<file path="src/rtl/psk_pkg.sv">
// Shared constants for the PSK symbol mapper.
// Mode encoding, FSM state type, bit-counter width helper.
package psk_pkg;

  localparam logic MODE_BPSK = 1'b0;
  localparam logic MODE_QPSK = 1'b1;

  typedef enum logic {
    IDLE  = 1'b0,
    SHIFT = 1'b1
  } state_t;

  function automatic int cnt_w(input int n);
    return $clog2(n + 1);
  endfunction

endpackage

</file>
<file path="src/rtl/psk_rail_map.sv">
// One I or Q rail: differential encoder ref flop plus +/-AMP mapping.
// Ports: clk, rst, load, bit_in, diff, flag in; amp (signed sample) out.
module psk_rail_map #(
  parameter int AMP_W = 8,
  parameter int AMP   = 127
) (
  input  logic                    clk,
  input  logic                    rst,
  input  logic                    load,
  input  logic                    bit_in,
  input  logic                    diff,
  input  logic                    flag,
  output logic signed [AMP_W-1:0] amp
);

  localparam logic signed [AMP_W-1:0] POS = AMP_W'(AMP);
  localparam logic signed [AMP_W-1:0] NEG = -POS;

  logic ref_q;
  logic d;

  assign d   = bit_in ^ (diff & ref_q);
  assign amp = (d ^ flag) ? NEG : POS;

  // ref only tracks the encoded stream while diff is on
  always_ff @(posedge clk) begin
    if (rst) begin
      ref_q <= 1'b0;
    end else if (load && diff) begin
      ref_q <= d;
    end
  end

endmodule

</file>
<file path="src/rtl/psk_symbol_mapper.sv">
// Serialises an N-bit codeword LSB-first into BPSK/QPSK I/Q symbols.
// Ports: CLK, RST, DataIn/InValid/InReady, Mode/Diff/Flag, IOut/QOut/SymValid/SymLast/OutReady.
module psk_symbol_mapper
  import psk_pkg::*;
#(
  parameter int N     = 7,
  parameter int AMP_W = 8,
  parameter int AMP   = 127
) (
  input  logic                    CLK,
  input  logic                    RST,
  input  logic [N-1:0]            DataIn,
  input  logic                    InValid,
  output logic                    InReady,
  input  logic                    Mode,
  input  logic                    Diff,
  input  logic                    Flag,
  output logic signed [AMP_W-1:0] IOut,
  output logic signed [AMP_W-1:0] QOut,
  output logic                    SymValid,
  output logic                    SymLast,
  input  logic                    OutReady
);

  localparam int CW = cnt_w(N);

  state_t state, state_nx;

  logic [N-1:0]  shreg;
  logic [CW-1:0] bits_left;
  logic [CW-1:0] step;
  logic          mode_q;
  logic          diff_q;
  logic          flag_q;
  logic          load;
  logic          last;
  logic          b_i;
  logic          b_q;
  logic          load_q;

  logic signed [AMP_W-1:0] amp_i;
  logic signed [AMP_W-1:0] amp_q;

  assign step = (mode_q == MODE_QPSK) ? CW'(2) : CW'(1);
  assign b_i  = shreg[0];
  // a lone trailing bit in QPSK pads Q with 0
  assign b_q  = (bits_left >= CW'(2)) ? shreg[1] : 1'b0;

  assign load_q = load && (mode_q == MODE_QPSK);

  always_ff @(posedge CLK) begin
    if (RST) state <= IDLE;
    else     state <= state_nx;
  end

  always_comb begin
    state_nx = state;
    InReady  = 1'b0;
    load     = 1'b0;
    last     = 1'b0;
    unique case (state)
      IDLE: begin
        InReady = 1'b1;
        if (InValid) state_nx = SHIFT;
      end
      SHIFT: begin
        load = !SymValid || OutReady;
        last = load && (bits_left <= step);
        if (last) state_nx = IDLE;
      end
    endcase
  end

  always_ff @(posedge CLK) begin
    if (RST) begin
      shreg     <= '0;
      bits_left <= '0;
      mode_q    <= MODE_BPSK;
      diff_q    <= 1'b0;
      flag_q    <= 1'b0;
    end else if (state == IDLE && InValid) begin
      shreg     <= DataIn;
      bits_left <= CW'(N);
      mode_q    <= Mode;
      diff_q    <= Diff;
      flag_q    <= Flag;
    end else if (load) begin
      shreg     <= (mode_q == MODE_QPSK) ? shreg >> 2 : shreg >> 1;
      bits_left <= last ? '0 : bits_left - step;
    end
  end

  always_ff @(posedge CLK) begin
    if (RST) begin
      IOut     <= '0;
      QOut     <= '0;
      SymValid <= 1'b0;
      SymLast  <= 1'b0;
    end else if (load) begin
      IOut     <= amp_i;
      QOut     <= load_q ? amp_q : '0;
      SymValid <= 1'b1;
      SymLast  <= last;
    end else if (OutReady) begin
      SymValid <= 1'b0;
      SymLast  <= 1'b0;
    end
  end

  psk_rail_map #(
    .AMP_W(AMP_W),
    .AMP  (AMP)
  ) u_rail_i (
    .clk   (CLK),
    .rst   (RST),
    .load  (load),
    .bit_in(b_i),
    .diff  (diff_q),
    .flag  (flag_q),
    .amp   (amp_i)
  );

  psk_rail_map #(
    .AMP_W(AMP_W),
    .AMP  (AMP)
  ) u_rail_q (
    .clk   (CLK),
    .rst   (RST),
    .load  (load_q),
    .bit_in(b_q),
    .diff  (diff_q),
    .flag  (flag_q),
    .amp   (amp_q)
  );

endmodule

</file>
<file path="config.mk">
export PLATFORM = ihp-sg13g2
export DESIGN_NAME = psk_symbol_mapper
export DESIGN_NICKNAME = d
export VERILOG_FILES = /design/src/rtl/psk_pkg.sv /design/src/rtl/psk_rail_map.sv /design/src/rtl/psk_symbol_mapper.sv
export SDC_FILE = /design/constraint.sdc
export NUM_CORES = 1
export LEC_CHECK = 0
export BUFFER_PORTS_ARGS = -buffer_cell sg13g2_buf_2
export CORE_MARGIN = 25
export CORE_UTILIZATION = 57
export CTS_CLUSTER_SIZE = 7
export DETAILED_ROUTE_END_ITERATION = 7
export GPL_TIMING_DRIVEN = 1
export PLACE_DENSITY_LB_ADDON = 0.1
export RECOVER_POWER = 25
export SYNTH_ARGS = -nofsm -noshare
export SYNTH_HDL_FRONTEND = slang
export SYNTH_SLANG_ARGS = --single-unit
</file>
<file path="constraint.sdc">
create_clock -name CLK -period 2.1 [get_ports CLK]
set_input_delay 0.63 -clock CLK [delete_from_list [all_inputs] [get_ports CLK]]
set_output_delay 0.63 -clock CLK [all_outputs]
set_load 0.01 [all_outputs]
</file>
Yosys cells after proc, flatten, opt, wreduce, memory -nomap -nowiden
Cells that the tools add are included.
{"block": "word_totals", "register_bits": 34, "input_bits": 14, "output_inout_bits": 19, "wordCells": 51}
{"block": "classes", "n_addsub": 1, "n_lt_le_gt_ge": 2, "mux": 20, "n_bitwise": 7, "reduce_logical": 9}
{"op": "$mux W8", "count": 3}
{"op": "$mux W7", "count": 2}
{"op": "$mux W1", "count": 9}
{"op": "$mux W3", "count": 3}
{"op": "$mux W6", "count": 1}
{"op": "$logic_and A1 B1 Y1", "count": 5}
{"op": "$reduce_bool A2 Y1", "count": 2}
{"op": "$xor A1 B1 Y1", "count": 4}
{"op": "$ge A3 B2 Y1 const B", "count": 1}
{"op": "$le A3 B2 Y1", "count": 1}
{"op": "$sub A3 B2 Y3", "count": 1}
{"op": "$and A1 B1 Y1", "count": 2}
{"op": "$mux W2", "count": 1}
{"op": "$pmux W1 S2", "count": 1}
{"op": "$logic_not A1 Y1", "count": 1}
{"op": "$logic_or A1 B1 Y1", "count": 1}
{"op": "$not A1 Y1", "count": 1}

Longest topological paths before layout
Gate-level depths: netlist of run 1.
{"block": "logic_depth", "depth_word": 7, "ltp_mapped": 6, "mapped_depth_nobuf": 5}

By module
A second synthesis of run 1 with hierarchy kept.
{"block": "unflattened", "cells_unflattened": 193, "hier_area_um2": 3162.3}
{"module": "psk_symbol_mapper", "instances": 1, "cells_per_inst": 161, "area_each_um2": 2774.0, "seq_area_each_um2": 1567.6}
{"module": "psk_rail_map", "instances": 2, "cells_per_inst": 16, "area_each_um2": 194.1, "seq_area_each_um2": 49.0}

Worst setup path after synthesis of run 1
OpenSTA, ideal clock, no wires.
{"block": "synth_timing", "path_type": "input to register", "startpoint": "input OutReady", "endpoint": "register bits_left[1]", "setup_ns": 0.122, "arrival_time_ns": 1.176, "required_ns": 1.978, "setup_slack_ns": 0.802, "path_stages": 6, "n_path_buf": 1, "cell_sequence": "nand2b_2 > and2_2 > buf_8 > a221oi_1 > a21oi_1 > nor2_1"}
{"block": "synth_via", "elab_chain_len": 6, "elab_cells_between_ends": 8, "classes_between": "mux: 5; reduce/logical: 3"}
{"element": "start: declaration", "line": "psk_symbol_mapper.sv:22", "rtl": "input logic OutReady"}
{"element": "$logic_or A1 B1 Y1 (*)", "line": "psk_symbol_mapper.sv:67", "rtl": "load = !SymValid || OutReady;"}
{"element": "$logic_and A1 B1 Y1", "line": "psk_symbol_mapper.sv:68", "rtl": "last = load && (bits_left <= step);"}
{"element": "$mux W1", "line": "psk_symbol_mapper.sv:61", "rtl": "unique case (state)"}
{"element": "$mux W3", "line": "psk_symbol_mapper.sv:89", "rtl": "bits_left <= last ? '0 : bits_left - step;"}
{"element": "$mux W3", "line": "psk_symbol_mapper.sv:87", "rtl": "end else if (load) begin"}
{"element": "$mux W3", "line": "psk_symbol_mapper.sv:81", "rtl": "end else if (state == IDLE && InValid) begin"}
{"element": "end signal: assignment", "line": "psk_symbol_mapper.sv:83", "rtl": "bits_left <= CW'(N);"}
{"element": "end signal: assignment", "line": "psk_symbol_mapper.sv:89"}
{"element": "end: declaration", "line": "psk_symbol_mapper.sv:30", "rtl": "logic [CW-1:0] bits_left;"}
Every way passes the cells marked *; elsewhere a longest branch is shown, timed or not. The select of a mux whose other input is x is not followed.
A chain may end at the register's enable or synchronous reset.

Worst setup path in the final report of run 1
{"block": "layout_timing", "startpoint": "input OutReady", "endpoint": "register u_rail_q.ref_q"}
{"block": "layout_via", "elab_chain_len": 4}
{"element": "$logic_or A1 B1 Y1", "line": "psk_symbol_mapper.sv:67"}
{"element": "$mux W1", "line": "psk_symbol_mapper.sv:61"}
{"element": "$logic_and A1 B1 Y1", "line": "psk_symbol_mapper.sv:49", "rtl": "assign load_q = load && (mode_q == MODE_QPSK);"}
{"element": "$logic_and A1 B1 Y1", "line": "psk_rail_map.sv:29", "rtl": "end else if (load && diff) begin"}
{"element": "end signal: assignment", "line": "psk_rail_map.sv:28", "rtl": "ref_q <= 1'b0;"}
{"element": "end signal: assignment", "line": "psk_rail_map.sv:30", "rtl": "ref_q <= d;"}
{"element": "end: declaration", "line": "psk_rail_map.sv:19", "rtl": "logic ref_q;"}
No other way between the ends.

==> results of run 1 <==
-- layout make-up --
cell class | instances | area share [%]
Sequential cell | 24 | 43.70
Multi-Input combinational cell | 95 | 34.39
Timing Repair Buffer | 41 | 12.95
Tie cell | 24 | 6.473
Clock buffer | 5 | 1.686
Inverter | 4 | 0.8092
-- cell usage after synthesis --
| master | count | area, sq um |
|---|---|---|
| dfrbpq_1 | 24 | 1176 |
| nor2_1 | 22 | 159.7 |
| a21oi_1 | 14 | 127.0 |
| nand2_1 | 14 | 101.6 |
| buf_1 | 13 | 94.35 |
| nor3_1 | 7 | 63.50 |
| mux2_1 | 6 | 108.9 |
| inv_1 | 4 | 21.77 |
| nor4_1 | 4 | 43.55 |
| a22oi_1 | 3 | 32.55 |
| buf_2 | 3 | 27.22 |
| nand3_1 | 3 | 27.22 |
| xnor2_1 | 3 | 43.55 |
| xor2_1 | 3 | 43.55 |
| a221oi_1 | 2 | 29.03 |
| nand2_2 | 2 | 21.77 |
| nand2b_1 | 2 | 18.14 |
| nor2b_1 | 2 | 18.14 |
| o21ai_1 | 2 | 18.14 |
| and2_1 | 1 | 9.072 |
| and2_2 | 1 | 10.89 |
| buf_8 | 1 | 23.59 |
| mux2_2 | 1 | 19.96 |
| nand2b_2 | 1 | 14.52 |
| nand3b_1 | 1 | 12.70 |
| nand4_1 | 1 | 10.89 |
| tiehi | 1 | 7.258 |
-- worst min path at each step --
| stage | slack, ns | to | from | depth (start not counted) |
|---|---|---|---|---|
| 3_3_place_gp | 0.28 | IOut[0]$_SDFFE_PP0P_ | IOut[0]$_SDFFE_PP0P_ | 2 |
| 5_1_grt | 0.32 | IOut[0]$_SDFFE_PP0P_ | IOut[0]$_SDFFE_PP0P_ | 2 |
| 6_report | 0.30 | IOut[0]$_SDFFE_PP0P_ | IOut[0]$_SDFFE_PP0P_ | 2 |
| 4_1_cts | 0.31 | IOut[0]$_SDFFE_PP0P_ | IOut[0]$_SDFFE_PP0P_ | 2 |
| 2_1_floorplan | 0.30 | IOut[0]$_SDFFE_PP0P_ | IOut[0]$_SDFFE_PP0P_ | 2 |
| 3_5_place_dp | 0.29 | IOut[0]$_SDFFE_PP0P_ | IOut[0]$_SDFFE_PP0P_ | 2 |
-- worst max-delay path, delay by kind of cell --
family                 cells  cell delay, ns
buffers and inverters      2            0.23
AND/OR/NAND/NOR            4            0.50
XOR/XNOR                   1            0.13
-- cells by family after synthesis --
kind of cell           Yosys count  synth area share, %
other                            1               0.3177
AND/OR/NAND/NOR                 61                22.40
multiplexers                     7                5.640
buffers and inverters           21                7.308
AO/OA/AOI/OAI                   21                9.050
XOR/XNOR                         6                3.813
flip-flops                      24                51.47
-- report_power, final --
part	internal, mW	switching [mW]
combinational	0.0565	0.0682
clock	0.0477	0.0910
sequential	0.655	0.0183
total	0.759	0.177
-- registers in the layout, summed over array words and instances (netlist names) --
register and count:
mode_q 1, bits_left 3, QOut 3, IOut 3, SymLast 1, diff_q 1, shreg 7, u_rail_i.ref_q 1
u_rail_q.ref_q 1, SymValid 1, state 1, flag_q 1
-- through the flow --
step	total power [mW]	area (sq um)	hold slack, ns
6_report	0.9365	2691	0.2977
4_1_cts	0.9459	2707	0.3060
3_3_place_gp	0.8070	2662	0.2811
2_1_floorplan	0.7719	2451	0.2951
5_1_grt	0.9791	2691	0.3186
3_5_place_dp	0.8110	2662	0.2861
-- cell usage in the layout, fill, tap and decap left out, types with 3 or more instances in the layout --
cell type,instances
buf_2,33
dfrbpq_1,24
tiehi,24
nor2_1,22
nand2_1,15
a21oi_1,14
buf_1,13
nor3_1,7
mux2_1,6
inv_1,4
nor4_1,4
nand2b_1,3
nand3_1,3
xnor2_1,3
a22oi_1,3
xor2_1,3
-- layer usage --
| metal | GRT usage [%] | part of all wire, % | up-vias |
|---|---|---|---|
| Metal3 | 7.591 | 47 | 15 |
| Metal1 | - | - | 564 |
| Metal4 | 0 | 1.7 | 0 |
| Metal2 | 12.04 | 51 | 418 |
| Metal5 | 0 | 0 | - |
==> metrics.txt, run 1 <==
worst setup margin approximately 0.70 ns; CP dominant cell by count buf_1; reg2reg start SymValid$_SDFFE_PP0P_; post-synthesis sequential area ratio 51.47%; I/O Pins 33; Post-layout nets ~210; Max-slew headroom 90.65%; Worst setup EP type flop; area of the multi-input gates slightly above 900 sq um; Initial DRC Count between 60 and 70; PortBufs 32; deepest clock path buffer count 2; # Post-CTS Setup Buffers 0; CP max stage delay 0.18 ns; clock slew at reported path FFs about 0.070 ns; Routed WL about 4100 microns; total of fill cells in the finished design 190; first drt pass iteration count 4; MaxCap Viol Count 0; synth warn 1; DIE AREA between 10000 and 15000 sq um; DRT Metal2 WL 2107 microns; RSZ-0062 raised after global routing false; pins over their slew limit 0; fin cells approximately 190; gr ovfl total 0; ant diodes 0; DR vias/cell between 5 and 6; GRT Util Overall 4.777%; CP startpoint OutReady; min-delay worst type flop to flop; # rows 16; global-route wire length before repair 6552 microns; clock sink count 24; status finished clean; Final period util around two thirds; routed wl Metal4 69 microns; wire per inst 21.36 microns; GP Congestion 0.5445; crit path to u_rail_q.ref_q$_SDFFE_PP0P_; crit-path max FO 8; DRC viols 0; Fin Setup TNS 0 ns; Layout Utilization a little under three quarters; largest net degree at the start of global routing 9; chip width 113.3 microns; hpwl dp about 3400 microns; Mapped Avg Cell Area ~16 sq um; FF-to-FF setup slack between 1 and 1.5 ns; crit path cell chain buf_1 -> nand2b_1 -> and2_2 -> buf_1 -> nand4_1 -> xor2_1 -> nor2_1; number of global-route vias before repair 1057; final critical-path required period between 1 and 1.5 ns; Post-CTS Resized 0; setup violators final 0; Worst Path Required ~2.2 ns; Reg-to-Reg End u_rail_q.ref_q$_SDFFE_PP0P_; Reg area 1176 sq um; starting density of the core between 60% and 70%; CTS H-tree lvls 2; cts hold-fix bufs 0; gate count of the mapped netlist approximately 140; Clock Skews between 0.005 and 0.006 ns; Synth cell types 27; Lkg Pwr just under 80 nW; Mapped Area 2284 sq um; FF+latch count, synth 24; die height ~110 microns; DR WL Metal3 between 1500 and 2000 microns; initial antenna violation count 0; Cells after DPL roughly 190; Fmax slightly above 700 MHz; worst reg2reg path depth 6; final hold violation count 0; pre-CTS setup slack approximately 0.51 ns; antenna viol nets, final 0; Worst setup SP type primary input; CTS root buf buf_2; n_taps 0; critical path type primary input to flop; CTS tree done; PD cells 348.0 nW/um^2; Syn-to-layout area delta 17.79%; Critical Path AT 1.49 ns; Clock Latency Late Sink about 0.2 ns; max-fanout violation count 0; Worst-Margin Slew roughly 0.23 ns; vias post-DR between 900 and 1000; layout cell share with drive strength beyond 1 approximately a fifth; core area ~3800 sq um; Crit-path slowest cell nand4_1; CTS Buf Count 5; peak supply drop around 0.0017 V
No activity file was read; power rests on OpenSTA's default activity.
==> inputs of run 2 (changes only) <==
Settings changed: CORE_UTILIZATION 57 to 53.
Clock period 2.1 ns to 1.3 ns, I/O delays scaled along.
==> metrics.txt, run 2 (same netlist as run 1, synthesis figures left out) <==
Fin Setup TNS 0 ns (unchanged); GP Congestion 0.5298 (-2.7%); deepest clock path buffer count 2 (unchanged); cts hold-fix bufs 0 (unchanged); chip width 115.7 microns (+2.1%); starting density of the core 58.29% (-2.2 points); Lkg Pwr 87.43 nW (+12%); clock slew at reported path FFs 0.06 ns (about the same); # rows 16 (unchanged); GRT Util Overall 4.557% (-0.22 points); n_taps 0 (unchanged); Routed WL 4307 microns (+4.5%); layout cell share with drive strength beyond 1 18.56% (-0.096 points); Post-layout nets 210 (+0.48%); Clock Latency Late Sink 0.21 ns (about the same); total of fill cells in the finished design 193 (+1.6%); CTS H-tree lvls 2 (unchanged); I/O Pins 33 (unchanged); RSZ-0062 raised after global routing false; largest net degree at the start of global routing 9 (unchanged); clock sink count 24 (unchanged); Critical Path AT 1.14 ns (-0.35 ns); setup violators final 0 (unchanged); DR vias/cell 5.387 (+4.3%); Worst Path Required 1.36 ns (-0.83 ns); crit-path max FO 8 (unchanged); core area 3919 sq um (+3.8%); CP dominant cell by count buf_1; die height 115.7 microns (+2.1%); global-route wire length before repair 6876 microns (+4.9%); DRC viols 0 (unchanged); ant diodes 0 (unchanged); Crit-path slowest cell buf_1; wire per inst 22.20 microns (+3.9%); final hold violation count 0 (unchanged); first drt pass iteration count 4 (unchanged); PortBufs 32 (unchanged); Initial DRC Count 51 (-19%); most common cell after layout, fill and taps aside buf_2; Worst setup SP type primary input; pins over their slew limit 0 (unchanged); final critical-path required period 1.087 ns; DIE AREA 13370 sq um (+4.2%); crit path cell chain buf_1 -> nand2b_1 -> nand2_1 -> buf_1 -> nor2_1 -> nor4_1; # Post-CTS Setup Buffers 0 (unchanged); CTS tree done; gr ovfl total 0 (unchanged); worst reg2reg path depth 5 (-1); min-delay worst type flop to flop; initial antenna violation count 0 (unchanged); Clock Skews 0.01022 ns (+0.004914 ns); commonest non-fill, non-tap cells in the layout buf_2 (33), dfrbpq_1 (24), tiehi (24); Max-slew headroom 92.33% (+1.7 points); hpwl dp 3478 microns (+3.5%); CTS Buf Count 5 (unchanged); vias post-DR 1045 (+4.8%); PD cells 563.0 nW/um^2 (+62%); critical path type primary input to flop; MaxCap Viol Count 0 (unchanged); max reg flops 7 (unchanged); CP max stage delay 0.20 ns (+0.02 ns); Worst setup EP type flop; max-fanout violation count 0 (unchanged); CTS root buf buf_2; Worst-Margin Slew 0.1924 ns (-0.04210 ns); Final period util 83.61%; antenna viol nets, final 0 (unchanged); Layout Utilization 68.84% (-2.5 points); status finished clean; Post-CTS Resized 0 (unchanged); Syn-to-layout area delta 18.11%; Fmax 920.0 MHz; Worst Hold Path Cells 2 (unchanged); number of global-route vias before repair 1085 (+2.6%); peak supply drop 0.01062 V (+510%); register name with the most flops shreg
==> run 2: cell types whose count changed in the layout (fill, tap and decap cells not counted), sizes merged <==
cell  previous run  this run
buf             46        47
==> run 2: final timing paths <==
path / start / slack [ns] / to
worst max-delay path: OutReady / 0.21 / shreg[3]$_SDFFE_PP0P_
worst min-delay path: QOut[7]$_SDFFE_PP0P_ / 0.30 / QOut[7]$_SDFFE_PP0P_
worst max register to register: SymValid$_SDFFE_PP0P_ / 0.28 / shreg[3]$_SDFFE_PP0P_
worst min register to register: QOut[7]$_SDFFE_PP0P_ / 0.30 / QOut[7]$_SDFFE_PP0P_
==> run 2: cell type report <==
class                      count  area (sq um)  share of cell area [%]
clock buffer                   5         45.36                   1.681
inverter                       4         21.77                  0.8070
multi-input combinational     95         925.3                   34.30
sequential                    24          1176                   43.58
tie                           24         174.2                   6.456
timing repair buffer          42         355.6                   13.18
==> run 2: where the power goes <==
group / total (mW) / internal, mW / switching (mW)
registers: 1.09 / 1.06 / 0.0319
clock network: 0.227 / 0.0771 / 0.150
logic: 0.202 / 0.0925 / 0.110
total: 1.52 / 1.23 / 0.292
==> run 2: metal layers <==
metal	global-route usage (%)	up-vias	wire length (microns)	share of wire, %
Metal3	7.668	11	2100	49
Metal2	10.91	470	2146	50
Metal1	-	564	-	-
Metal5	0	-	0	0
Metal4	0	0	60	1.4
==> run 2: worst max-delay path, delay by kind of cell <==
kind,cells,cell delay (ns)
buf+inv,2,0.26
simple gates,4,0.48
==> run 2: through the flow <==
stage                     cells  area [sq um]  setup WS, ns  total power, mW  hold WS (ns)
after floorplan             164          2451        0.2422            1.247        0.2951
after global placement      189          2673        0.1120            1.307        0.2791
after detailed placement    189          2673       0.08486            1.313        0.2867
after CTS                   194          2718        0.2344            1.526        0.3050
after global routing        194          2698        0.1076            1.575        0.3243
final                       194          2698        0.2131            1.519        0.3018
==> inputs of run 3 (changes only) <==
Settings changed: ABC_AREA from default to 1.
Clock period 1.3 ns to 1.07 ns, I/O delays scaled along.
==> metrics.txt, run 3 <==
hpwl dp 3680 microns (+5.8%); n_taps 0 (unchanged); CP startpoint state$_SDFF_PP0_; Clock Power Share 14.3% (-0.7 points); Syn-to-layout area delta 17.43%; Synth cell types 23 (-15%); setup violators final 0 (unchanged); Clock Skews 0.008171 ns (-0.002052 ns); post-synthesis xor/xnor area fraction 1.256% (-2.6 points); status finished clean; Worst setup SP type flop; # rows 17 (+1); Final period util around nine tenths; CTS H-tree lvls 2 (unchanged); Lkg Pwr 103.7 nW (+19%); Max-slew headroom 89.98% (-2.3 points); Worst Path Required 1.15 ns (-0.21 ns); Fmax between 1000 and 1500 MHz; clock sink count 24 (unchanged); Reg area 1176 sq um (unchanged); Worst setup EP type flop; clock slew at reported path FFs 0.07 ns (about the same); crit path to bits_left[2]$_SDFFE_PP0P_; post-synthesis mux area share 0% (-5.6 points); DIE AREA 13470 sq um (+0.68%); DRC viols 0 (unchanged); Critical Path AT 1.03 ns (-0.11 ns); Cells after DPL 202 (+6.9%); main flop type after synthesis dfrbpq_1; MaxCap Viol Count 0 (unchanged); max-fanout violation count 0 (unchanged); Initial DRC Count 81 (+59%); final hold slack 0.2935 ns (-0.008285 ns); global-route wire length before repair 7200 microns (+4.7%); antenna viol nets, final 0 (unchanged); core area 4195 sq um (+7.0%); min-delay worst type primary input to flop; gr ovfl total 0 (unchanged); Mapped Area 2312 sq um (+1.2%); FF-to-FF setup slack 0.12 ns (-0.16 ns); initial antenna violation count 0 (unchanged); peak supply drop 0.01432 V (+35%); FF+latch count, synth 24 (unchanged); commonest non-fill, non-tap cells in the layout buf_2 (30), dfrbpq_1 (24), tiehi (24), nand2_1 (24), a21oi_1 (19); deepest clock path buffer count 2 (unchanged); vias post-DR 1129 (+8.0%); # Post-CTS Setup Buffers 0 (unchanged); layout cell share with drive strength beyond 1 19.81% (+1.3 points); GRT Util Overall 4.733% (+0.18 points); max reg flops 7 (unchanged); Compound-Gate Fraction of Synth Area 19.07% (+10 points); CTS tree done; Yosys top cell area share 50.87% (-0.61 points); ant diodes 0 (unchanged); total of fill cells in the finished design 221 (+15%); most common cell after layout, fill and taps aside buf_2; switching pwr 393.6 uW (+35%); cts hold-fix bufs 0 (unchanged); chip width 116.0 microns (+0.34%); DR vias/cell 5.454 (+1.3%); Routed WL 4468 microns (+3.7%); PD cells 700.2 nW/um^2 (+24%); gate count of the mapped netlist 153 (+8.5%); area of the multi-input gates 858.2 sq um (-7.3%); synth warn 1 (unchanged); Reg-to-Reg End bits_left[2]$_SDFFE_PP0P_; simple logic cell fraction of the synthesized area 16.96% (-5.4 points); GP Congestion 0.5420 (+2.3%); worst reg2reg path depth 5 (unchanged); I/O Pins 33 (unchanged); register name with the most flops shreg; dominant cell type by area after synthesis dfrbpq_1; final critical-path required period roughly 0.95 ns; number of global-route vias before repair 1106 (+1.9%); combinational share of power 14.9% (+1.6 points); Reg power frac 70.8% (-0.9 points); Worst-Margin Slew 0.2512 ns (+0.05888 ns); Post-layout nets 223 (+6.2%); CTS Buf Count 5 (unchanged); PortBufs 32 (unchanged); starting density of the core 55.10% (-3.2 points); reg2reg start state$_SDFF_PP0_; pins over their slew limit 0 (unchanged); main combinational cell family by area after synthesis compound AO/OA/AOI/OAI gates; Clock Latency Late Sink 0.19 ns (-0.02 ns); Pint 1.507 mW (+23%); Post-CTS Resized 0 (unchanged); Layout Utilization 64.71% (-4.1 points); die height 116.0 microns (+0.34%); fin cells 207 (+6.7%); RSZ-0062 raised after global routing false; Mapped Avg Cell Area 15.11 sq um (-6.7%); CTS root buf buf_2; largest net degree at the start of global routing 9 (unchanged); crit-path max FO 8 (unchanged); wire per inst 21.58 microns (-2.8%); post-synthesis sequential area ratio 50.87% (-0.61 points); critical path type flop to flop; final hold violation count 0 (unchanged); Synth area leaders dfrbpq_1 (51%), nand2_1 (7.5%), a21oi_1 (7.5%); sw frac 20.71% (+1.5 points); first drt pass iteration count 4 (unchanged); top cells by instance count after synthesis dfrbpq_1 (24), nand2_1 (24), a21oi_1 (19)
[run 3: cell types whose count changed after synthesis, moves of 4 or more]
cell / delta
a21oi_1: +5
a221oi_1: +4
inv_1: +9
inv_2: +6
mux2_1: -6
nand2_1: +10
nand3_1: +5
nor2_1: -13
nor3_1: -6
nor4_1: -4
o21ai_1: +14
[run 3: cell families (layout without fill, tap and decap cells)]
logic type | count (synthesis) | after routing
AO/OA/AOI/OAI | 44 | 44
XOR/XNOR | 2 | 2
buffers and inverters | 34 | 65
flip-flops | 24 | 24
other | 1 | 24
AND/OR/NAND/NOR | 48 | 48
[run 3: power groups by stage]
stage	clock [mW]	combinational [mW]	sequential [mW]
floorplan	0	0.202	1.36
global placement	0	0.279	1.37
detailed placement	0	0.287	1.37
CTS	0.285	0.289	1.35
global route	0.310	0.323	1.35
finish	0.272	0.283	1.35
[run 3: worst min-delay path by stage]
| stage | slack, ns | start | depth (start not counted) | endpoint |
|---|---|---|---|---|
| floorplan | 0.29 | shreg[2]$_SDFFE_PP0P_ | 2 | shreg[2]$_SDFFE_PP0P_ |
| global placement | 0.29 | IOut[0]$_SDFFE_PP0P_ | 2 | IOut[0]$_SDFFE_PP0P_ |
| detailed placement | 0.29 | IOut[0]$_SDFFE_PP0P_ | 2 | IOut[0]$_SDFFE_PP0P_ |
| CTS | 0.27 | RST | 2 | mode_q$_SDFFE_PP0P_ |
| global route | 0.28 | Diff | 3 | diff_q$_SDFFE_PP0P_ |
| finish | 0.29 | Diff | 3 | diff_q$_SDFFE_PP0P_ |
[run 3: critical path: stages, from the launching register on]
cell and delay (ns):
dfrbpq_1 0.22, inv_4 0.05, a21oi_2 0.17, nand3_1 0.22, a21oi_1 0.13, nor3_2 0.05
[run 3: area by class of cell]
type,instances,area share (%)
tie,24,6.417
timing repair buffer,40,12.37
sequential,24,43.32
inverter,20,4.612
multi-input combinational,94,31.62
clock buffer,5,1.671
[run 3: per-stage QoR]
step	area, sq um	power (mW)	TNS [ns]	worst slack (ns)
2_1_floorplan	2478	1.564	0	0.1390
3_3_place_gp	2687	1.646	0	0.01921
3_5_place_dp	2687	1.656	-0.05860	-0.02973
4_1_cts	2732	1.919	0	0.1134
5_1_grt	2714	1.983	0	0.04376
6_report	2714	1.901	0	0.1243
[run 3: routing by layer]
metal | global-route usage [%] | wire [microns]
Metal4 | 0 | 189
Metal5 | 0 | 0
Metal2 | 12.88 | 2387
Metal3 | 6.786 | 1892
